Note: the PDK is modified. The flow below ran on IHP SG13G2 with a modified .lib file, in which the cells' delays, pin capacitances and power were randomly rescaled. The results are therefore not those of the original IHP SG13G2. The other PDK files (.lef, .gds, wire RC) are unchanged.

===== src/rtl/uart_rx_frame_if.sv =====
// Output word handshake for uart_rx_frame: data word plus error flags with valid/ready.
// The receiver drives the master side; the byte consumer uses the slave side.
interface uart_rx_frame_if #(
    parameter int DBITS = 8
);
    logic [DBITS-1:0] rxdata;
    logic             rxvalid;
    logic             rxready;
    logic             perr;
    logic             ferr;

    modport master (output rxdata, rxvalid, perr, ferr, input rxready);
    modport slave  (input rxdata, rxvalid, perr, ferr, output rxready);
endinterface


===== src/rtl/uart_rx_frame.sv =====
// Oversampling UART receiver with configurable frame format and a valid/ready output buffer.
// Define UART_RX_FIFO_EN for a FIFO_DEPTH-entry FWFT FIFO; otherwise a single holding register.
module uart_rx_frame #(
    parameter int SCYCLE     = 50_000_000,
    parameter int BAUDRATE   = 9600,
    parameter int DBITS      = 8,
    parameter int PARITY     = 0,
    parameter int STOPBITS   = 1,
    parameter int OVS        = 16,
    parameter int FIFO_DEPTH = 4
) (
    input  logic            clk_i,
    input  logic            rst_ni,
    input  logic            rx_i,
    uart_rx_frame_if.master rx_o,
    output logic            rxbusy_o,
    output logic            overrun_o
);
    localparam int DIV  = SCYCLE / (BAUDRATE * OVS);
    localparam int DIVW = (DIV >= 2) ? $clog2(DIV) : 1;
    localparam int SUBW = $clog2(OVS);
    localparam int FW   = DBITS + 2;

    generate
        if (DIV < 2) begin : g_bad_div
            $error("uart_rx_frame: SCYCLE/(BAUDRATE*OVS) must be >= 2");
        end
        if (DBITS < 5 || DBITS > 9 || PARITY > 2 || STOPBITS < 1 || STOPBITS > 2
            || OVS < 8 || (OVS % 2) != 0) begin : g_bad_fmt
            $error("uart_rx_frame: unsupported frame format parameters");
        end
        if (FIFO_DEPTH < 2 || (FIFO_DEPTH & (FIFO_DEPTH - 1)) != 0) begin : g_bad_depth
            $error("uart_rx_frame: FIFO_DEPTH must be a power of 2 >= 2");
        end
    endgenerate

    typedef enum logic [2:0] {S_IDLE, S_START, S_DATA, S_PARITY, S_STOP} state_e;

    state_e            state_q;
    logic              rx_meta_q, rxs_q;
    logic [DIVW-1:0]   div_q;
    logic [SUBW-1:0]   sub_q;
    logic [3:0]        bcnt_q;
    logic              s0_q, s1_q;
    logic [DBITS-1:0]  data_q;
    logic              perr_q, ferr_q;
    logic              overrun_q;

    logic              tick, resolve, sample, push, full, pop;
    logic [FW-1:0]     push_word, out_word;
    logic              out_vld;

    assign tick    = (state_q != S_IDLE) && (div_q == DIVW'(DIV - 1));
    assign resolve = tick && (sub_q == SUBW'(OVS / 2 + 1));
    // Third vote is the live synchronised value at the resolving sub-count.
    assign sample  = (s0_q & s1_q) | (s0_q & rxs_q) | (s1_q & rxs_q);
    assign push    = resolve && (state_q == S_STOP) && (bcnt_q == 4'(STOPBITS - 1));
    assign push_word = {perr_q, ferr_q | ~sample, data_q};

    always_ff @(posedge clk_i or negedge rst_ni) begin
        if (!rst_ni) begin
            rx_meta_q <= 1'b1;
            rxs_q     <= 1'b1;
            state_q   <= S_IDLE;
            div_q     <= '0;
            sub_q     <= '0;
            bcnt_q    <= '0;
            s0_q      <= 1'b1;
            s1_q      <= 1'b1;
            data_q    <= '0;
            perr_q    <= 1'b0;
            ferr_q    <= 1'b0;
        end else begin
            rx_meta_q <= rx_i;
            rxs_q     <= rx_meta_q;

            // Bit timing restarts from the start edge so mid-bit sampling stays centred.
            if (state_q == S_IDLE) begin
                div_q <= '0;
                sub_q <= '0;
            end else if (tick) begin
                div_q <= '0;
                sub_q <= (sub_q == SUBW'(OVS - 1)) ? '0 : sub_q + 1'b1;
            end else begin
                div_q <= div_q + 1'b1;
            end

            if (tick && sub_q == SUBW'(OVS / 2 - 1)) s0_q <= rxs_q;
            if (tick && sub_q == SUBW'(OVS / 2))     s1_q <= rxs_q;

            case (state_q)
                S_IDLE: if (!rxs_q) begin
                    state_q <= S_START;
                    bcnt_q  <= '0;
                    perr_q  <= 1'b0;
                    ferr_q  <= 1'b0;
                end
                S_START: if (resolve) state_q <= sample ? S_IDLE : S_DATA;
                S_DATA: if (resolve) begin
                    data_q <= {sample, data_q[DBITS-1:1]};
                    if (bcnt_q == 4'(DBITS - 1)) begin
                        bcnt_q  <= '0;
                        state_q <= (PARITY != 0) ? S_PARITY : S_STOP;
                    end else begin
                        bcnt_q <= bcnt_q + 1'b1;
                    end
                end
                S_PARITY: if (resolve) begin
                    perr_q  <= (PARITY == 1) ? (sample == ^data_q) : (sample != ^data_q);
                    state_q <= S_STOP;
                end
                S_STOP: if (resolve) begin
                    if (!sample) ferr_q <= 1'b1;
                    if (bcnt_q == 4'(STOPBITS - 1)) state_q <= S_IDLE;
                    else                            bcnt_q  <= bcnt_q + 1'b1;
                end
                default: state_q <= S_IDLE;
            endcase
        end
    end

`ifdef UART_RX_FIFO_EN
    localparam int AW = $clog2(FIFO_DEPTH);

    logic [FW-1:0] mem_q [FIFO_DEPTH];
    logic [AW:0]   wptr_q, rptr_q;
    logic          empty;

    assign empty = (wptr_q == rptr_q);
    assign full  = (wptr_q[AW] != rptr_q[AW]) && (wptr_q[AW-1:0] == rptr_q[AW-1:0]);
    assign pop   = !empty && rx_o.rxready;

    always_ff @(posedge clk_i or negedge rst_ni) begin
        if (!rst_ni) begin
            wptr_q <= '0;
            rptr_q <= '0;
            for (int i = 0; i < FIFO_DEPTH; i++) mem_q[i] <= '0;
        end else begin
            if (push && (!full || pop)) begin
                mem_q[wptr_q[AW-1:0]] <= push_word;
                wptr_q <= wptr_q + 1'b1;
            end
            if (pop) rptr_q <= rptr_q + 1'b1;
        end
    end

    assign out_vld  = !empty;
    assign out_word = mem_q[rptr_q[AW-1:0]];
`else
    logic [FW-1:0] hold_q;
    logic          hvld_q;

    assign full = hvld_q;
    assign pop  = hvld_q && rx_o.rxready;

    always_ff @(posedge clk_i or negedge rst_ni) begin
        if (!rst_ni) begin
            hold_q <= '0;
            hvld_q <= 1'b0;
        end else if (push && (!full || pop)) begin
            hold_q <= push_word;
            hvld_q <= 1'b1;
        end else if (pop) begin
            hvld_q <= 1'b0;
        end
    end

    assign out_vld  = hvld_q;
    assign out_word = hold_q;
`endif

    always_ff @(posedge clk_i or negedge rst_ni) begin
        if (!rst_ni) overrun_q <= 1'b0;
        else         overrun_q <= push && full && !pop;
    end

    assign rx_o.rxvalid = out_vld;
    assign rx_o.perr    = out_word[FW-1];
    assign rx_o.ferr    = out_word[FW-2];
    assign rx_o.rxdata  = out_word[DBITS-1:0];
    assign rxbusy_o     = (state_q != S_IDLE);
    assign overrun_o    = overrun_q;
endmodule


===== src/flat_wrapper.sv =====
// flat-port wrapper written by rule: the top's interface ports become plain ports
module uart_rx_frame_flat 
#(
    parameter int SCYCLE     = 50_000_000,
    parameter int BAUDRATE   = 9600,
    parameter int DBITS      = 8,
    parameter int PARITY     = 0,
    parameter int STOPBITS   = 1,
    parameter int OVS        = 16,
    parameter int FIFO_DEPTH = 4
)
  (clk_i, rst_ni, rx_i, rxbusy_o, overrun_o, rx_o_rxdata, rx_o_rxvalid, rx_o_perr, rx_o_ferr, rx_o_rxready);
  uart_rx_frame_if #(.DBITS(DBITS)) rx_o_i ();
  input  logic clk_i;
  input  logic rst_ni;
  input  logic rx_i;
  output logic rxbusy_o;
  output logic overrun_o;
  output wire logic [$bits(rx_o_i.rxdata)-1:0] rx_o_rxdata;
  output wire logic [$bits(rx_o_i.rxvalid)-1:0] rx_o_rxvalid;
  output wire logic [$bits(rx_o_i.perr)-1:0] rx_o_perr;
  output wire logic [$bits(rx_o_i.ferr)-1:0] rx_o_ferr;
  input wire logic [$bits(rx_o_i.rxready)-1:0] rx_o_rxready;
  assign rx_o_rxdata = rx_o_i.rxdata;
  assign rx_o_rxvalid = rx_o_i.rxvalid;
  assign rx_o_perr = rx_o_i.perr;
  assign rx_o_ferr = rx_o_i.ferr;
  assign rx_o_i.rxready = rx_o_rxready;
  uart_rx_frame #(.SCYCLE(SCYCLE), .BAUDRATE(BAUDRATE), .DBITS(DBITS), .PARITY(PARITY), .STOPBITS(STOPBITS), .OVS(OVS), .FIFO_DEPTH(FIFO_DEPTH)) u_core (.clk_i(clk_i), .rst_ni(rst_ni), .rx_i(rx_i), .rx_o(rx_o_i), .rxbusy_o(rxbusy_o), .overrun_o(overrun_o));
endmodule

===== config.mk =====
export PLATFORM = ihp-sg13g2
export DESIGN_NAME = uart_rx_frame_flat
export DESIGN_NICKNAME = d
export VERILOG_FILES = /design/src/rtl/uart_rx_frame_if.sv /design/src/rtl/uart_rx_frame.sv /design/src/flat_wrapper.sv
export SDC_FILE = /design/constraint.sdc
export NUM_CORES = 1
export LEC_CHECK = 0
export BUFFER_PORTS_ARGS = -buffer_cell sg13g2_buf_2
export CAP_MARGIN = 40
export CORE_MARGIN = 17
export CORE_UTILIZATION = 50
export DETAILED_ROUTE_END_ITERATION = 10
export LIB_FILES = /design/modified/sg13g2_stdcell_typ_1p20V_25C.lib
export PLACE_DENSITY = 0.68
export SETUP_SLACK_MARGIN = 0.15
export SKIP_LAST_GASP = 1
export SLEW_MARGIN = 40
export SYNTH_ARGS = -nofsm -noshare
export SYNTH_HDL_FRONTEND = slang
export SYNTH_SLANG_ARGS = --single-unit

===== constraint.sdc =====
create_clock -name clk_i -period 2.64 [get_ports clk_i]
set_input_delay 0.132 -clock clk_i [delete_from_list [all_inputs] [get_ports clk_i]]
set_output_delay 0.132 -clock clk_i [all_outputs]
set_load 0.01 [all_outputs]

===== ihp-sg13g2_excerpts/config.mk =====
# Some lines of ihp-sg13g2/config.mk
# A value set with ?= is a default, which the design's own settings replace.
export DONT_USE_CELLS += \
sg13g2_lgcp_1 \
sg13g2_sighold \
sg13g2_slgcp_1 \
sg13g2_dfrbp_2
export IO_PLACER_V ?= Metal2
export IO_PLACER_H ?= Metal3
export CORE_MARGIN ?= 17.5
export PLACE_DENSITY ?= 0.65
export MIN_ROUTING_LAYER    ?= Metal2
export MAX_ROUTING_LAYER    ?= Metal5

===== ihp-sg13g2_excerpts/tech.lef =====
# Some lines of ihp-sg13g2/lef/sg13g2_tech.lef
LAYER Metal1
  TYPE ROUTING ;
  DIRECTION HORIZONTAL ;
  PITCH 0.42 ;
  WIDTH 0.16 ;
END Metal1
LAYER Metal2
  TYPE ROUTING ;
  DIRECTION VERTICAL ;
  PITCH 0.48 ;
  WIDTH 0.20 ;
END Metal2
LAYER Metal3
  TYPE ROUTING ;
  DIRECTION HORIZONTAL ;
  PITCH 0.42 ;
  WIDTH 0.20 ;
END Metal3
LAYER Metal4
  TYPE ROUTING ;
  DIRECTION VERTICAL ;
  PITCH 0.48 ;
  WIDTH 0.20 ;
END Metal4
LAYER Metal5
  TYPE ROUTING ;
  DIRECTION HORIZONTAL ;
  PITCH 0.42 ;
  WIDTH 0.20 ;
END Metal5
# Some lines of ihp-sg13g2/lef/sg13g2_stdcell.lef
SITE CoreSite
  CLASS CORE ;
  SIZE 0.48 BY 3.78 ;
END CoreSite

===== ihp-sg13g2_excerpts/setRC.tcl =====
# Some lines of ihp-sg13g2/setRC.tcl
# Resistance in kohm and capacitance in pF, per um of wire. Final timing uses extracted values instead.
set_layer_rc -layer Metal2 -resistance 2.53519E-03 -capacitance 1.69121E-04
set_layer_rc -layer Metal3 -resistance 1.54329E-03 -capacitance 1.82832E-04
set_layer_rc -layer Metal4 -resistance 6.31424E-04 -capacitance 1.66454E-04
set_layer_rc -layer Metal5 -resistance 6.84051E-04 -capacitance 8.57431E-05
set_wire_rc -signal -resistance 2.07259E-03 -capacitance 1.73072E-04
set_wire_rc -clock -resistance 2.48603E-03 -capacitance 1.44812E-04

===== ihp-sg13g2_excerpts/modified/cells.lib =====
/* Modified .lib (not the original IHP SG13G2 values) */
/* An excerpt, not the whole library; the values are the modified ones that the flow read. Cells:
   for some kinds of gate, the type with the most total area after synthesis (run 1). It also covers
   part of the worst setup path after synthesis (run 1). Some of that path's arcs have their delay
   table, with only the index points near the path's slews and loads. Of an arc's conditions, only
   those that set its delay on the path are kept. Further tables are examples, with their first few
   index points only. Other cells, attributes and tables are omitted. */
/* /design/modified/sg13g2_stdcell_typ_1p20V_25C.lib (modified) */
library (sg13g2_stdcell_typ_1p20V_25C) {
  delay_model : table_lookup;
  capacitive_load_unit (1,pf);
  leakage_power_unit : "1pW";
  time_unit : "1ns";
  voltage_unit : "1V";
  input_threshold_pct_fall : 50;
  input_threshold_pct_rise : 50;
  nom_voltage : 1.2;
  output_threshold_pct_fall : 50;
  output_threshold_pct_rise : 50;
  slew_lower_threshold_pct_fall : 20;
  slew_lower_threshold_pct_rise : 20;
  slew_upper_threshold_pct_fall : 80;
  slew_upper_threshold_pct_rise : 80;
  power_lut_template (POWER_7x7ds1) {
    variable_1 : input_transition_time;
    variable_2 : total_output_net_capacitance;
  }
  lu_table_template (TIMING_DELAY_7x7ds1) {
    variable_1 : input_net_transition;
    variable_2 : total_output_net_capacitance;
  }
  power_lut_template (passive_POWER_7x1ds1) {
    variable_1 : input_transition_time;
  }
  cell (sg13g2_a21oi_1) {
    area : 9.072;
    cell_leakage_power : 77.8444;
    pin (Y) {
      direction : "output";
      function : "!((A1*A2)+B1)";
      max_capacitance : 0.3;
      timing () {
        related_pin : "A1";
        timing_sense : negative_unate;
        timing_type : combinational;
        cell_rise (TIMING_DELAY_7x7ds1) {
          index_1 ("0.0186, 0.0966, 0.174");
          index_2 ("0.001, 0.0234");
          values ( \
            "0.0713035, 0.271629", \
            "0.110425, 0.320966", \
            "0.13184, 0.362447" \
          );
        }
      }
    }
    pin (A1) {
      direction : "input";
      capacitance : 0.00241114;
      rise_capacitance : 0.00238874;
      fall_capacitance : 0.00243354;
    }
    pin (A2) {
      direction : "input";
      capacitance : 0.00243959;
      rise_capacitance : 0.00247666;
      fall_capacitance : 0.00240253;
    }
    pin (B1) {
      direction : "input";
      capacitance : 0.00230263;
      rise_capacitance : 0.00235904;
      fall_capacitance : 0.00224623;
    }
  }
  cell (sg13g2_and4_1) {
    area : 14.5152;
    cell_leakage_power : 78.9927;
    pin (X) {
      direction : "output";
      function : "(A*B*C*D)";
      max_capacitance : 0.3;
      timing () {
        related_pin : "A";
        timing_sense : positive_unate;
        timing_type : combinational;
        cell_rise (TIMING_DELAY_7x7ds1) {
          index_1 ("0.0186, 0.0966, 0.174");
          index_2 ("0.001, 0.0234");
          values ( \
            "0.10468, 0.180918", \
            "0.132351, 0.20922", \
            "0.154951, 0.232663" \
          );
        }
      }
    }
    pin (A) {
      direction : "input";
      capacitance : 0.00177733;
      rise_capacitance : 0.0017673;
      fall_capacitance : 0.00178736;
    }
    pin (B) {
      direction : "input";
      capacitance : 0.00187184;
      rise_capacitance : 0.0018977;
      fall_capacitance : 0.00184598;
    }
    pin (C) {
      direction : "input";
      capacitance : 0.00186839;
      rise_capacitance : 0.00190123;
      fall_capacitance : 0.00183556;
    }
    pin (D) {
      direction : "input";
      capacitance : 0.00187436;
      rise_capacitance : 0.00191428;
      fall_capacitance : 0.00183444;
    }
  }
  cell (sg13g2_buf_8) {
    area : 23.5872;
    cell_leakage_power : 436.395;
    pin (X) {
      direction : "output";
      function : "A";
      max_capacitance : 2.4;
      timing () {
        related_pin : "A";
        timing_sense : positive_unate;
        timing_type : combinational;
        cell_rise (TIMING_DELAY_7x7ds1) {
          index_1 ("0.0186, 0.0966, 0.174");
          index_2 ("0.001, 0.1872");
          values ( \
            "0.064251, 0.148018", \
            "0.10773, 0.192849", \
            "0.136017, 0.223394" \
          );
        }
      }
    }
    pin (A) {
      direction : "input";
      capacitance : 0.00702394;
      rise_capacitance : 0.00714126;
      fall_capacitance : 0.00690663;
    }
  }
  cell (sg13g2_dfrbpq_1) {
    area : 48.9888;
    cell_leakage_power : 418.623;
    pin (Q) {
      direction : "output";
      function : "IQ";
      max_capacitance : 0.3;
      timing () {
        related_pin : "CLK";
        timing_sense : non_unate;
        timing_type : rising_edge;
        cell_rise (TIMING_DELAY_7x7ds1) {
          index_1 ("0.0186, 0.0966");
          index_2 ("0.001, 0.0234");
          values ( \
            "0.24541, 0.347843", \
            "0.304396, 0.407732" \
          );
        }
      }
    }
    pin (CLK) {
      direction : "input";
      capacitance : 0.00276968;
      rise_capacitance : 0.00296935;
      fall_capacitance : 0.00253673;
      internal_power () {
        rise_power (passive_POWER_7x1ds1) {
          index_1 ("0.0186, 0.0966");
          values ( \
            "0.0131457, 0.012686" \
          );
        }
      }
    }
    pin (D) {
      direction : "input";
      capacitance : 0.00141962;
      rise_capacitance : 0.00140953;
      fall_capacitance : 0.00142972;
    }
    pin (RESET_B) {
      direction : "input";
      capacitance : 0.00508666;
      rise_capacitance : 0.00509659;
      fall_capacitance : 0.00507838;
    }
    ff (IQ,IQN) {
      clear : "RESET_B'";
      clocked_on : "CLK";
      next_state : "D";
    }
  }
  cell (sg13g2_inv_1) {
    area : 5.4432;
    cell_leakage_power : 61.7431;
    pin (Y) {
      direction : "output";
      function : "!(A)";
      max_capacitance : 0.3;
      timing () {
        related_pin : "A";
        timing_sense : negative_unate;
        timing_type : combinational;
        cell_rise (TIMING_DELAY_7x7ds1) {
          index_1 ("0.0186, 0.0966, 0.174");
          index_2 ("0.001, 0.0234");
          values ( \
            "0.0261172, 0.107819", \
            "0.0505884, 0.161771", \
            "0.0628133, 0.204508" \
          );
        }
      }
    }
    pin (A) {
      direction : "input";
      capacitance : 0.00226529;
      rise_capacitance : 0.00230617;
      fall_capacitance : 0.00222441;
    }
  }
  cell (sg13g2_mux2_1) {
    area : 18.144;
    cell_leakage_power : 110.853;
    pin (X) {
      direction : "output";
      function : "(!S*A0)+(S*A1)";
      max_capacitance : 0.3;
      timing () {
        related_pin : "S";
        timing_sense : negative_unate;
        timing_type : combinational;
        when : "(A0 * !A1)";
        cell_fall (TIMING_DELAY_7x7ds1) {
          index_1 ("0.0186, 0.0966");
          index_2 ("0.001, 0.0234, 0.039");
          values ( \
            "0.182961, 0.270183, 0.317871", \
            "0.227029, 0.314156, 0.362005" \
          );
        }
      }
      internal_power () {
        related_pin : "S";
        rise_power (POWER_7x7ds1) {
          index_1 ("0.0186, 0.0966");
          index_2 ("0.001, 0.0234, 0.039");
          values ( \
            "0.00680758, 0.00709303, 0.00711365", \
            "0.00673907, 0.00701005, 0.00705385" \
          );
        }
      }
    }
    pin (A0) {
      direction : "input";
      capacitance : 0.00228005;
      rise_capacitance : 0.00231487;
      fall_capacitance : 0.00224523;
    }
    pin (A1) {
      direction : "input";
      capacitance : 0.00236538;
      rise_capacitance : 0.00240006;
      fall_capacitance : 0.0023307;
    }
    pin (S) {
      direction : "input";
      capacitance : 0.00414125;
      rise_capacitance : 0.0041792;
      fall_capacitance : 0.0041033;
    }
  }
  cell (sg13g2_nand3_1) {
    area : 9.072;
    cell_leakage_power : 55.7983;
    pin (Y) {
      direction : "output";
      function : "!(A*B*C)";
      max_capacitance : 0.3;
      timing () {
        related_pin : "B";
        timing_sense : negative_unate;
        timing_type : combinational;
        cell_fall (TIMING_DELAY_7x7ds1) {
          index_1 ("0.0186, 0.0966, 0.174, 0.3294");
          index_2 ("0.001, 0.0234");
          values ( \
            "0.0597126, 0.21128", \
            "0.088817, 0.249833", \
            "0.108009, 0.285164", \
            "0.133887, 0.34555" \
          );
        }
      }
    }
    pin (A) {
      direction : "input";
      capacitance : 0.00239021;
      rise_capacitance : 0.00242006;
      fall_capacitance : 0.00236035;
    }
    pin (B) {
      direction : "input";
      capacitance : 0.00249788;
      rise_capacitance : 0.00258538;
      fall_capacitance : 0.00241038;
    }
    pin (C) {
      direction : "input";
      capacitance : 0.00247271;
      rise_capacitance : 0.00257321;
      fall_capacitance : 0.00237221;
    }
  }
  cell (sg13g2_nor2_1) {
    area : 7.2576;
    cell_leakage_power : 51.4126;
    pin (Y) {
      direction : "output";
      function : "!(A+B)";
      max_capacitance : 0.3;
    }
    pin (A) {
      direction : "input";
      capacitance : 0.00206766;
      rise_capacitance : 0.00204828;
      fall_capacitance : 0.00208704;
    }
    pin (B) {
      direction : "input";
      capacitance : 0.00198496;
      rise_capacitance : 0.00203508;
      fall_capacitance : 0.00193483;
    }
  }
  cell (sg13g2_nor3_1) {
    area : 9.072;
    pin (Y) {
      direction : "output";
      function : "!(A+B+C)";
      max_capacitance : 0.3;
      timing () {
        related_pin : "B";
        timing_sense : negative_unate;
        timing_type : combinational;
        cell_rise (TIMING_DELAY_7x7ds1) {
          index_1 ("0.0186, 0.0966");
          index_2 ("0.001, 0.0234");
          values ( \
            "0.0599162, 0.226939", \
            "0.0810456, 0.251071" \
          );
        }
      }
    }
    pin (A) {
      direction : "input";
      capacitance : 0.00204747;
      rise_capacitance : 0.00201969;
      fall_capacitance : 0.00207524;
    }
    pin (B) {
      direction : "input";
      capacitance : 0.00205514;
      rise_capacitance : 0.0020486;
      fall_capacitance : 0.00206168;
    }
    pin (C) {
      direction : "input";
      capacitance : 0.00197116;
      rise_capacitance : 0.0020238;
      fall_capacitance : 0.00191851;
    }
  }
  cell (sg13g2_nor3_2) {
    area : 16.3296;
    pin (Y) {
      direction : "output";
      function : "!(A+B+C)";
      max_capacitance : 0.6;
      timing () {
        related_pin : "B";
        timing_sense : negative_unate;
        timing_type : combinational;
        cell_fall (TIMING_DELAY_7x7ds1) {
          index_1 ("0.0186, 0.0966, 0.174");
          index_2 ("0.001, 0.0468");
          values ( \
            "0.0218368, 0.0663918", \
            "0.0445305, 0.105764", \
            "0.0572011, 0.135825" \
          );
        }
      }
    }
    pin (A) {
      direction : "input";
      capacitance : 0.00391659;
      rise_capacitance : 0.00387186;
      fall_capacitance : 0.00396132;
    }
    pin (B) {
      direction : "input";
      capacitance : 0.00391122;
      rise_capacitance : 0.0039101;
      fall_capacitance : 0.00391234;
    }
    pin (C) {
      direction : "input";
      capacitance : 0.00378886;
      rise_capacitance : 0.00390534;
      fall_capacitance : 0.00367237;
    }
  }
  cell (sg13g2_o21ai_1) {
    area : 9.072;
    cell_leakage_power : 117.775;
    pin (Y) {
      direction : "output";
      function : "!((A1+A2)*B1)";
      max_capacitance : 0.3;
      timing () {
        related_pin : "A1";
        timing_sense : negative_unate;
        timing_type : combinational;
        cell_rise (TIMING_DELAY_7x7ds1) {
          index_1 ("0.0186, 0.0966");
          index_2 ("0.001, 0.0234, 0.039");
          values ( \
            "0.0614942, 0.205737, 0.304505", \
            "0.0877204, 0.235549, 0.334578" \
          );
        }
      }
    }
    pin (A1) {
      direction : "input";
      capacitance : 0.00249495;
      rise_capacitance : 0.00256349;
      fall_capacitance : 0.0024264;
    }
    pin (A2) {
      direction : "input";
      capacitance : 0.00247204;
      rise_capacitance : 0.00261038;
      fall_capacitance : 0.00233371;
    }
    pin (B1) {
      direction : "input";
      capacitance : 0.00237513;
      rise_capacitance : 0.00244172;
      fall_capacitance : 0.00230853;
    }
  }
  cell (sg13g2_or4_1) {
    area : 14.5152;
    cell_leakage_power : 55.849;
    pin (X) {
      direction : "output";
      function : "(A+B+C+D)";
      max_capacitance : 0.3;
      timing () {
        related_pin : "A";
        timing_sense : positive_unate;
        timing_type : combinational;
        cell_rise (TIMING_DELAY_7x7ds1) {
          index_1 ("0.0186, 0.0966, 0.174");
          index_2 ("0.001, 0.0234");
          values ( \
            "0.0628215, 0.127588", \
            "0.102886, 0.16751", \
            "0.130571, 0.196343" \
          );
        }
      }
    }
    pin (A) {
      direction : "input";
      capacitance : 0.00181149;
      rise_capacitance : 0.00182071;
      fall_capacitance : 0.00180228;
    }
    pin (B) {
      direction : "input";
      capacitance : 0.001748;
      rise_capacitance : 0.00177257;
      fall_capacitance : 0.00172344;
    }
    pin (C) {
      direction : "input";
      capacitance : 0.00172507;
      rise_capacitance : 0.00176076;
      fall_capacitance : 0.00168939;
    }
    pin (D) {
      direction : "input";
      capacitance : 0.0016676;
      rise_capacitance : 0.0017406;
      fall_capacitance : 0.00159461;
    }
  }
  cell (sg13g2_xnor2_1) {
    area : 14.5152;
    cell_leakage_power : 107.122;
    pin (Y) {
      direction : "output";
      function : "!(A^B)";
      max_capacitance : 0.3;
      timing () {
        related_pin : "A";
        timing_sense : non_unate;
        timing_type : combinational;
        cell_rise (TIMING_DELAY_7x7ds1) {
          index_1 ("0.0186, 0.0966");
          index_2 ("0.001, 0.0234, 0.039");
          values ( \
            "0.0625555, 0.214377, 0.317799", \
            "0.0942285, 0.25137, 0.355211" \
          );
        }
      }
      internal_power () {
        related_pin : "B";
        rise_power (POWER_7x7ds1) {
          index_1 ("0.0186, 0.0966");
          index_2 ("0.001, 0.0234");
          values ( \
            "0.00771602, 0.00768395", \
            "0.00738895, 0.00754187" \
          );
        }
      }
    }
    pin (A) {
      direction : "input";
      capacitance : 0.00562179;
      rise_capacitance : 0.00565498;
      fall_capacitance : 0.0055886;
    }
    pin (B) {
      direction : "input";
      capacitance : 0.00508831;
      rise_capacitance : 0.00510961;
      fall_capacitance : 0.00506701;
    }
  }
}

The following results are with the modified .lib, not the original.
[The excerpt's cells in the synthesized netlist (run 1)]
Instances and area
  dfrbpq_1: number 46, area of all instances 2253.5 um2
  mux2_1: number 20, area of all instances 362.9 um2
  xnor2_1: number 15, area of all instances 217.7 um2
  nor2_1: number 20, area of all instances 145.2 um2
  o21ai_1: number 13, area of all instances 117.9 um2
  nand3_1: number 12, area of all instances 108.9 um2
  buf_8: number 3, area of all instances 70.8 um2
  a21oi_1: number 7, area of all instances 63.5 um2
  inv_1: number 11, area of all instances 59.9 um2
  or4_1: number 4, area of all instances 58.1 um2
  nor3_1: number 5, area of all instances 45.4 um2
  and4_1: number 3, area of all instances 43.5 um2
  nor3_2: number 1, area of all instances 16.3 um2
  types not in the excerpt (16): number 60, area of all instances 604.1 um2
  total: number 220, area of all instances 4167.6 um2

[Cell delays on the worst setup path before layout (run 1)]
No wires, ideal clock.
Start of the path
  path type: reg2reg
  launch clock arrival: 0.0000 ns
Arc by arc
  dfrbpq_1: arc CLK->Q, transitions rise->rise, input transition 0.0000 ns, load 0.0071 pF, arc delay 0.2594 ns
  buf_8: arc A->X, transitions rise->rise, input transition 0.0639 ns, load 0.0237 pF, arc delay 0.0998 ns
  nor3_2: arc B->Y, transitions rise->fall, input transition 0.0315 ns, load 0.0104 pF, arc delay 0.0353 ns
  nor3_1: arc C->Y, transitions fall->rise, input transition 0.0326 ns, load 0.0103 pF, arc delay 0.1204 ns
  nand3_1: arc B->Y, transitions rise->fall, input transition 0.1417 ns, load 0.0057 pF, arc delay 0.1357 ns
  nor3_1: arc B->Y, transitions fall->rise, input transition 0.0948 ns, load 0.0071 pF, arc delay 0.1272 ns
  buf_8: arc A->X, transitions rise->rise, input transition 0.1115 ns, load 0.0418 pF, arc delay 0.1319 ns
  mux2_1: arc S->X, transitions rise->fall, input transition 0.0436 ns, load 0.0014 pF, arc delay 0.1988 ns
At the end point
  arrival: 1.1085 ns
  data required time: 2.4425 ns
  setup slack: 1.3340 ns

The following results are with the modified .lib, not the original.
==> results of run 1 <==
[logic make-up after synthesis]
logic type	count (synthesis)	share of synthesized area, %
xor+xnor	19	6.62
simple gates	92	21.2
buf+inv	21	4.57
mux	20	8.71
compound gates	22	4.87
flops	46	54.1
[report_power, final]
group	total, mW	internal [mW]	switching, mW
Sequential	1.20	1.17	0.0254
Combinational	0.0774	0.0340	0.0433
Clock	0.274	0.131	0.143
Total	1.55	1.34	0.212
[how the worst min path moves through the flow]
| stage | start | end | slack [ns] | cells past startpoint |
|---|---|---|---|---|
| finish | rx_o_rxready | u_core.overrun_o | 0.12 | 3 |
| detailed placement | rx_i | u_core.rx_meta_q | 0.28 | 2 |
| CTS | rx_o_rxready | u_core.overrun_o | 0.11 | 3 |
| global route | rx_o_rxready | u_core.overrun_o | 0.1 | 3 |
| global placement | rx_i | u_core.rx_meta_q | 0.28 | 2 |
| floorplan | rx_i | u_core.rx_meta_q | 0.21 | 1 |
[routing by layer]
metal | global-route usage (%) | vias up | wire length, um
Metal5 | 0 | - | 6
Metal4 | 0 | 2 | 95
Metal3 | 9.64 | 31 | 2820
Metal2 | 14.0 | 718 | 3100
Metal1 | - | 864 | -
[flip-flops by register name, summed over array words and instances (netlist names), 3 cells and up]
register        count
u_core.bcnt_q       4
u_core.data_q       8
u_core.div_q        9
u_core.hold_q      10
u_core.state_q      3
u_core.sub_q        4
[timing repair]
item                                   4_1_cts  5_1_grt
resized for setup                            0        0
endpoints found under the hold margin        1        0
hold buffers                                 1        0
[final cells by class]
type	count	area (um2)
clock buffer	11	160
fill	421	3430
inverter	11	59.9
multi-input combinational	153	1720
sequential	46	2250
timing repair buffer	30	256
[worst max-delay path: cells and delay by family (launching register included)]
kind,cells,cell delay [ns]
buffers and inverters,1,0.27
DFF,1,0.38
muxes,1,0.26
and+or+nand+nor,4,0.72
[stage by stage]
step / cell area (um2) / worst slack, ns
2_1_floorplan: 4170 / 1.33
3_3_place_gp: 4280 / 0.882
3_5_place_dp: 4280 / 0.826
4_1_cts: 4450 / 0.815
5_1_grt: 4450 / 0.657
6_report: 4450 / 0.812
[layout by cell type, fill, tap and decap left out, drive strengths merged, types with 4 or more instances in the layout]
master,n
dfrbpq,46
buf,40
nor2,20
mux2,20
xnor2,15
nand2,13
o21ai,13
nand3,12
inv,11
nand4,8
nor4,8
a21oi,7
nand2b,6
nor3,6
xor2,4
or4,4
==> impl.org, run 1 <==
** Route
- Iteration-0 DRC Markers :: 104
- The final route contains 1615 vias.
- Total Routed Length :: 6.02 mm
- After detailed routing, the average wire length per cell comes to 24.0 um.
- Via-per-instance ratio :: 6.43
- After detailed routing, the number of remaining DRC violations is 0.
- The detail route stage leaves a number of antenna-violating nets equal to 0.
- Number of optimization iterations in the first detailed-route pass :: 4

** Placed design
- Last weighted congestion value of the routability-driven placer :: 0.456
- Counting tap cells, the placed design contains a total of 239 instances.
- In this run the tool buffered the top-level ports with 16 buffer cells.
- Post-DP HPWL :: 4.62 mm

** Timing
- Tightest Pin Transition :: 0.517 ns
- Setup violators final :: 0
- Setup repair after global routing left no endpoint under its margin.
- Final Critical Period :: 1.83 ns
- Pins over their fanout limit :: 0
- Slew Limit Fails :: 0
- Maximum frequency from static timing analysis :: 0.547 GHz
- Endpoints failing hold :: 0
- TNS Setup :: 0 ns
- Dividing the final minimum period by the clock period gives 69.3%.
- The tightest hold path in the finished design has a slack of 0.118 ns.
- Headroom to the max-slew limit :: 79.4%
- Clock skew on the completed layout was measured at 0.00788 ns.

** Setup path
- On the critical path, the stage with the largest delay is an instance of sg13g2_dfrbpq_1.
- Along the worst path, the maximum fanout reaches 6.
- The worst register-to-register path has a setup slack of 0.81 ns.
- The critical path goes through nor3_2 -> nor3_1 -> nand3_1 -> nor3_1 -> buf_1 -> mux2_1.
- Data on the critical path arrives at its endpoint at 1.90 ns.
- Data required time of the worst path :: 2.71 ns
- Setup crit end kind :: register
- Worst setup path endpoint :: u_core.hold_q[4]
- Largest stage delay, worst path :: 0.38 ns
- Launching element of the worst setup path :: u_core.state_q[2]
- Launch point of the worst reg-to-reg path :: u_core.state_q[2]
- Cell count of the worst reg-to-reg path :: 6
- Most prevalent standard cell on the critical path :: sg13g2_nor3_1
- Critical path launch point type :: register
- The critical path is of the register to register type.
- Worst r2r dst :: u_core.hold_q[4]

** Pwr
- Power consumption :: 1.55 mW
- PD cells :: 348 mW/mm2
- Reported leakage power :: 216 nW
- Across the VDD grid, the largest voltage drop is 2.16 mV.

** Clock tree
- H-tree level count :: 3
- The root buffer cell chosen for the clock tree is sg13g2_buf_4.
- Clock buffer depth :: 2
- Number of buffers created by CTS :: 9
- Clock slew at reported path FFs :: 0.05 ns
- Setup Buffers After CTS :: 0
- At the later pin of the worst-skew pair, clock insertion delay measures 0.26 ns.
- CTS tree :: done
- CTS sink count :: 46

** Floorplanning
- Tap insertion was completed with 0 tapcells.
- The die is 125 um tall.
- After floorplanning, the core was sized to cover 0.00789 mm2.
- Number of rows created at floorplan :: 23
- For this design the top-level I/O count stands at 17.
- The die covers 0.0157 mm2.
- Once the floorplan was initialized, standard cells occupied 52.8% of the core.
- The die is 125 um wide.

** Global route
- Global routing finished with a remaining overflow of 0.
- Vias in the first global route :: 1688
- Global routing used 5.78% of the available tracks.
- The number of antenna violations at the first check in global routing is 0.
- The first global-routing pass estimated 10.2 mm of wire.
- Pin count of the biggest net entering global routing :: 9

** Synth
- Dividing the synthesized area by the synthesized cell count gives 18.9 um2.
- Most frequent cells after synthesis :: sg13g2_dfrbpq_1, sg13g2_mux2_1, sg13g2_nor2_1, sg13g2_xnor2_1
- Post-Synthesis Net Count :: 224
- By instance count, the leading cell after synthesis is sg13g2_dfrbpq_1.
- Cells after Synth :: 220
- Summing the sequential cell areas from Yosys gives 54.1% of the chip area.
- Yosys synthesis warning count :: 1
- After synthesis, the cell types taking the most area are sg13g2_dfrbpq_1, sg13g2_mux2_1, sg13g2_xnor2_1.
- Post-synth cell types :: 29
- The cell area that synthesis handed to floorplanning was 0.00417 mm2.
- The biggest area contributor in the post-synthesis netlist is sg13g2_dfrbpq_1.
- After synthesis, the largest area contributor takes up 54.1% of total cell area.
- In the synthesized netlist the dominant register cell turns out to be sg13g2_dfrbpq_1.
- Synthesis inferred 46 register bits.

** Finish
- The repair_antennas step left the layout with diodes totalling 0.
- Share of layout cells above drive strength 1 :: 11.6%
- At the end of the flow the core is filled with cells to 56.5%.
- Non-Filler Instances :: 251
- Final-stage net count :: 255
- From synthesis to final layout, the design area changed by 6.84%.

** Run
- Across the run, the number of max-cap violations was 0.

** Run status
- Run status :: complete, no violations

** Worst hold path
- Path category of the worst min-delay check :: input pin to register
Note: power is estimated with default switching activity, not from simulation.
==> inputs of run 2 (changes only) <==
- PLACE_DENSITY: 0.68 -> 0.71
- clock period: 2.64 -> 1.66 ns (I/O delays scaled with it)
The following results are with the modified .lib, not the original.
==> run 2 against run 1 <==
  * First-iteration DRC count rose by 5.8%
  * Worst setup slack lost 0.60 ns
  * Final cell count grew 8.0%
  * Final area up 5.2%
  * Clock skew decreased by 0.0021 ns
  * Maximum frequency is 26% higher
  * Sequential cell count did not move
  * Sequential power is 58% higher
  * Global-route usage increased by 0.18 points
  * Via count up 6.2%
  * Total power increased by 60%
  * Sequential share of layout area decreased by 2.4 points
  * Critical endpoint is now u_core.hold_q[1]
==> impl.org, run 2 (synthesized netlist as in run 1, its figures left out) <==
** Finish
- Share of layout cells above drive strength 1 :: 14.8%
- In the layout the commonest cells are sg13g2_dfrbpq_1, sg13g2_buf_1, sg13g2_nor2_1, sg13g2_mux2_1, sg13g2_buf_2.
- The register with the most flip-flops in the layout has 10 of them.
- Layout Area Growth over Synthesis :: 12.4%
- Ranked by flip-flop count, first place goes to u_core.hold_q.
- Area of the multi-input gates :: 0.00175 mm2
- Sequential cell area :: 0.00226 mm2
- Number of fill cells in the layout :: 406
- The library cell used most frequently in the layout, excluding fill and tap cells, is sg13g2_dfrbpq_1.
- The finished cells cover 0.00468 mm2.
- Final-stage net count :: 275
- Final core utilization :: 59.4%
- Biggest registers after layout :: u_core.hold_q x10, u_core.div_q x9, u_core.data_q x8
- Count of antenna diodes in the layout :: 0

** Timing
- The smallest clock period supported by the final layout is computed as 1.45 ns.
- Final worst clock skew :: 0.00576 ns
- Setup slack on the critical path of the routed design comes to 0.209 ns.
- Setup violations remaining at the end of the flow were counted as 0.
- TNS Setup :: 0 ns
- Maximum frequency from static timing analysis :: 0.689 GHz
- Pins over their fanout limit :: 0
- Setup repair after global routing could not meet its margin everywhere.
- Tightest Pin Transition :: 0.250 ns
- The final hold violation count came to 0.
- The total count of max-transition violations in the final report was 0.
- Headroom to the max-slew limit :: 90.0%
- The worst path uses 87.4% of the clock period.

** Floorplanning
- Height of the die :: 125 um
- Area inside the core boundary :: 0.00789 mm2
- I/O pins :: 17
- Tap insertion was completed with 0 tapcells.
- Die ar. :: 0.0157 mm2
- Measured along the x axis, the die boundary spans 125 um.
- The floorplan has 23 rows.
- Once the floorplan was initialized, standard cells occupied 52.8% of the core.

** Pwr
- Largest voltage drop on the vdd net :: 4.38 mV
- For this design the ratio of total power to cell area is 529 mW/mm2.
- The analysis attributes to cell leakage a power of 205 nW.

** Setup path
- Together, buffers and inverters on the worst path number 1.
- In this run the critical register-to-register path is launched from u_core.div_q[4].
- Data arrival, critical path :: 1.53 ns
- In this design, the stage delay of the slowest critical-path cell is 0.32 ns.
- Crit path max-delay family :: simple AND/OR/NAND/NOR gates
- Ordered list of cells on the worst path :: nor2_1 -> and4_1 -> nand3_1 -> nor3_2 -> buf_8 -> mux2_1
- FF-to-FF setup slack :: 0.21 ns
- Setup crit end kind :: register
- Cell count of the worst reg-to-reg path :: 6
- The worst register-to-register path ends at u_core.hold_q[1].
- Critical path launch point type :: register
- In this run the worst path has a maximum fanout of 4.
- Among all stages on the critical path, the largest delay is contributed by sg13g2_dfrbpq_2.
- The critical path is of the register to register type.
- Data required time of the worst path :: 1.74 ns

** Route
- Sum of Metal4 wire segment lengths after detailed routing :: 149 um
- Final antenna-violating net count :: 0
- After detailed routing, the number of vias per cell comes to 6.33.
- Dividing the detail-routed wire length by the instance count gives 23.2 um.
- The routed layout has 1715 vias.
- Iteration-0 DRC Markers :: 110
- Total Routed Length :: 6.29 mm
- Wire length on Metal2 :: 3.29 mm
- Number of design rule violations left after detail routing :: 0
- Number of optimization iterations in the first detailed-route pass :: 4
- Routed wire length on Metal3 :: 2.85 mm

** Placed design
- Placed standard-cell area :: 0.00437 mm2
- # port buffers :: 16
- Post-DP HPWL :: 4.70 mm
- Last weighted congestion value of the routability-driven placer :: 0.454
- Before CTS, the worst setup slack after placement is 0.0725 ns.

** Global route
- Global routing usage summed across all routing layers :: 5.96%
- Pin count of the biggest net entering global routing :: 9
- First-pass GRT wire length :: 10.3 mm
- The number of antenna violations at the first check in global routing came to 0.
- For this run the aggregate overflow at the end of global routing stands at 0.
- Vias in the first global route :: 1782

** Clock tree
- CTS tree :: done
- H-tree level count :: 3
- The longest clock path from root to sink contains 2 buffers.
- For this design, the sink count on the clock tree is 46.
- Number of buffers created by CTS :: 9
- Later-pin clock latency in the skew report :: 0.27 ns
- Clock slew at reported path FFs :: 0.05 ns
- Clock tree synthesis selected as its root buffer the cell sg13g2_buf_4.

** Run
- Max capacitance violation total :: 0

** Worst hold path
- Path category of the worst min-delay check :: input pin to register
- Startpoint of the tightest hold check path :: rx_o_rxready
- Worst-case hold path end point :: u_core.overrun_o
- The worst hold path passes through 3 cells.

** Run status
- Run status :: complete, no violations
-- run 2: cell count changes in the layout (fill, tap and decap cells not counted), moves of 2 or more --
cell,before,now
sg13g2_buf_1,13,28
sg13g2_buf_2,16,18
sg13g2_buf_8,0,3
sg13g2_dfrbpq_1,46,44
sg13g2_dfrbpq_2,0,2
sg13g2_nor3_1,5,3
sg13g2_nor3_2,1,3
-- run 2: what timing repair did --
action,in CTS,in global routing
gates resized for setup,6,9
gates cloned,0,0
endpoints found under the setup margin,21,23
pin swaps,2,4
setup buffers,1,6
hold endpoints to repair,1,0
hold buffers,1,0
-- run 2: metrics by stage --
stage               instances  hold WS, ns  power [mW]
CTS                       265       0.0585        2.48
finish                    271       0.0616        2.48
global placement          252        0.228        2.06
floorplan                 220        0.159        2.01
detailed placement        252        0.230        2.06
global route              271       0.0556        2.55
-- run 2: metal layers --
layer | up-vias | GRT usage, % | part of all wire, %
Metal5 | - | 0 | 0
Metal4 | 0 | 0 | 2.4
Metal3 | 23 | 9.28 | 45
Metal2 | 785 | 15.3 | 52
Metal1 | 907 | - | -
-- run 2: worst max-delay path by stage --
| stage | end | start | cells after the start | slack, ns |
|---|---|---|---|---|
| global route | u_core.bcnt_q[3] | u_core.div_q[0] | 7 | 0.13 |
| CTS | u_core.data_q[3] | u_core.div_q[8] | 6 | 0.17 |
| detailed placement | u_core.hold_q[5] | u_core.state_q[2] | 6 | 0.07 |
| global placement | u_core.bcnt_q[0] | u_core.state_q[2] | 6 | 0.16 |
| finish | u_core.hold_q[1] | u_core.div_q[4] | 6 | 0.21 |
| floorplan | u_core.hold_q[1] | u_core.state_q[1] | 7 | 0.35 |
-- run 2: tightest hold or removal path: stages --
cell	delay [ns]
sg13g2_buf_2	0.06
sg13g2_nand2b_1	0.10
sg13g2_nor3_1	0.04
-- run 2: cell type report --
type	count	share of cell area (%)
Multi-Input combinational cell	153	37.4
Clock buffer	11	3.41
Timing Repair Buffer	50	9.69
Inverter	11	1.28
Sequential cell	46	48.2
-- run 2: power breakdown --
group          internal [mW]  switching [mW]
combinational         0.0631          0.0923
sequential              1.86          0.0243
clock                  0.208           0.226
total                   2.13           0.342
==> inputs of run 3 (changes only) <==
- CTS_CLUSTER_SIZE: not set -> 7
- MAX_ROUTING_LAYER: not set -> Metal4
The following results are with the modified .lib, not the original.
==> run 3 against run 2 <==
  * Die area stayed put
  * Register-to-register slack hardly changed
  * Core utilization stayed put
  * Via count is 0.23% higher
  * Sequential cell count stayed put
  * Final area stayed put
  * Clock power hardly changed
  * Combinational power hardly changed
  * Total power hardly changed
  * Highest routed layer unchanged
==> impl.org, run 3 (synthesized netlist as in run 1, its figures left out) <==
** Run status
- The run finished with clean final reports.

** Clock tree
- The H-tree was split into 3 levels.
- Clock slew at reported path FFs :: 0.05 ns
- Number of buffers created by CTS :: 9
- TritonCTS built the clock tree.
- Clock latency on the worst-skew pair, taken at its later pin, is 0.27 ns.
- Root Buffer :: sg13g2_buf_4
- CTS sink count :: 46
- Clock buffer depth :: 2

** Finish
- The library cell used most frequently in the layout, excluding fill and tap cells, is sg13g2_dfrbpq_1.
- Biggest registers after layout :: u_core.hold_q x10, u_core.div_q x9, u_core.data_q x8
- Max FFs per register :: 10
- In the layout the commonest cells are sg13g2_dfrbpq_1, sg13g2_buf_1, sg13g2_nor2_1, sg13g2_mux2_1, sg13g2_buf_2.
- Largest Register :: u_core.hold_q
- Share of layout cells above drive strength 1 :: 14.8%
- The final layout contains 275 nets.
- Layout Area Growth over Synthesis :: 12.4%
- Count of antenna diodes in the layout :: 0
- Counting the fill cells in the layout gives 406.

** Floorplanning
- Number of rows created at floorplan :: 23
- Effective utilization at floorplan :: 52.8%
- Overall die width :: 125 um
- The floorplan step set the die height to 125 um.
- I/O pins :: 17
- The floorplan step defined a core boundary enclosing 0.00789 mm2.
- The die covers 0.0157 mm2.
- Tap cell instance count :: 0

** Setup path
- Largest driver fanout on the critical path :: 4
- Critical path launch point type :: register
- Largest stage delay, worst path :: 0.32 ns
- Crit path max-delay family :: simple AND/OR/NAND/NOR gates
- The worst setup path is of the register to register kind.
- STA puts the critical path data required time at 1.74 ns.
- The slowest stage of the critical path is the sg13g2_dfrbpq_2 cell.
- The critical path goes through nor2_1 -> and4_1 -> nand3_1 -> nor3_2 -> buf_8 -> mux2_1.
- Critical path buffers and inverters :: 1
- Data arrival, critical path :: 1.53 ns
- Setup crit end kind :: register

** Pwr
- The worst-case IR drop observed on VDD is 4.36 mV.
- Summed over all cells, the static leakage comes to 205 nW.
- Power consumption :: 2.48 mW
- PD cells :: 529 mW/mm2

** Global route
- Global routing usage summed across all routing layers :: 8.33%
- The first global-routing pass estimated 10.4 mm of wire.
- In the global route stage, Metal4 resource usage came out at 0%.
- Total overflow reported by the global router :: 0
- In the global route stage, Metal3 resource usage came out at 9.26%.
- Entering global routing, the biggest net connects 9 pins.
- The number of global-route vias before repair was 1792.
- Global routing used 15.4% of the available Metal2 tracks.
- Layer with the highest usage after global routing :: Metal2
- Initial antenna violation count :: 0

** Route
- For this run, design rule violations remaining after detail routing come to 0.
- The routed layout has 1719 vias.
- Total Routed Length :: 6.27 mm
- After the first detailed-routing iteration, the DRC count stood at 125.
- Final antenna-violating net count :: 0
- Number of optimization iterations in the first detailed-route pass :: 4
- After detailed routing, the average wire length per cell comes to 23.1 um.
- In the routed layout, each cell is associated on average with a via count of 6.34.

** Timing
- Endpoints failing hold :: 0
- Part of the cycle the worst path needs :: 87.4%
- For the pin with the worst max-slew slack, the measured transition is 0.250 ns.
- Timing would allow up to 0.689 GHz.
- Setup repair after global routing could not meet its margin everywhere.
- Slew Limit Fails :: 0
- TNS Setup :: 0 ns
- Pins over their fanout limit :: 0
- Setup violations remaining at the end of the flow were counted as 0.
- The routed design could run at a clock period as short as 1.45 ns.
- Worst slack on hold paths :: 0.0620 ns
- Headroom to the max-slew limit came out at 90.0%.
- Between clock sinks in the finished design, the worst skew comes to 0.00541 ns.

** Placed design
- Routability-driven placement finished with a final weighted congestion of 0.558.
- During placement, the flow inserted port buffers numbering 16.
- Post-DP HPWL :: 4.70 mm

** Worst hold path
- In this run the worst hold path is classified as input pin to register.

** Run
- Max capacitance violation total :: 0
## run 3: cell counts in the layout (fill, tap and decap cells not counted)
No cell type changed its count.
## run 3: report_power, final
| group | internal [mW] | switching [mW] |
|---|---|---|
| sequential | 1.86 | 0.0241 |
| clock | 0.208 | 0.226 |
| combinational | 0.0631 | 0.0922 |
| total | 2.13 | 0.342 |
## run 3: cell type report
cell class / instances / area [um2] / share of cell area [%]
inverters: 11 / 59.9 / 1.28
flip-flops and latches: 46 / 2260 / 48.2
multi-input cells: 153 / 1750 / 37.4
clock buffers: 11 / 160 / 3.41
repair buffers: 50 / 454 / 9.69
## run 3: what timing repair did
| action | 4_1_cts | 5_1_grt |
|---|---|---|
| hold buffers | 1 | 0 |
| pin swaps | 2 | 4 |
| hold endpoints to repair | 1 | 0 |
| endpoints found under the setup margin | 21 | 23 |
| gates resized for setup | 6 | 9 |
| setup buffers | 1 | 6 |
## run 3: path summary, 6_finish.rpt
kind / start / end / slack (ns) / cells past startpoint
worst max register to register: u_core.div_q[4] / u_core.hold_q[1] / 0.21 / 6
worst max-delay path: u_core.div_q[4] / u_core.hold_q[1] / 0.21 / 6
min in group asynchronous: rst_ni / u_core.data_q[0] / 0.29 / 2
max in group asynchronous: rst_ni / u_core.hold_q[9] / 1.09 / 3
worst min-delay path: rx_o_rxready / u_core.overrun_o / 0.06 / 3
worst min register to register: u_core.rx_meta_q / u_core.rxs_q / 0.32 / 0
## run 3: per-stage QoR
stage	std cells	setup WS (ns)	utilization, %	area (um2)
after global routing	271	0.136	59.4	4680
after CTS	265	0.167	58.0	4580
after floorplan	220	0.354	-	4170
after detailed placement	252	0.0725	55.4	4370
after global placement	252	0.160	55.4	4370
final	271	0.209	59.4	4680
## run 3: worst register-to-register path, stage delays in order (launching register included)
cell and delay, ns:
sg13g2_dfrbpq_2 0.32, sg13g2_nor2_1 0.10, sg13g2_and4_1 0.19, sg13g2_nand3_1 0.17, sg13g2_nor3_2 0.14, sg13g2_buf_8 0.14, sg13g2_mux2_1 0.21
## run 3: routing by layer
layer / vias up / wire length, um
Metal5: - / 0
Metal4: 0 / 135
Metal3: 29 / 2820
Metal2: 781 / 3320
Metal1: 909 / -
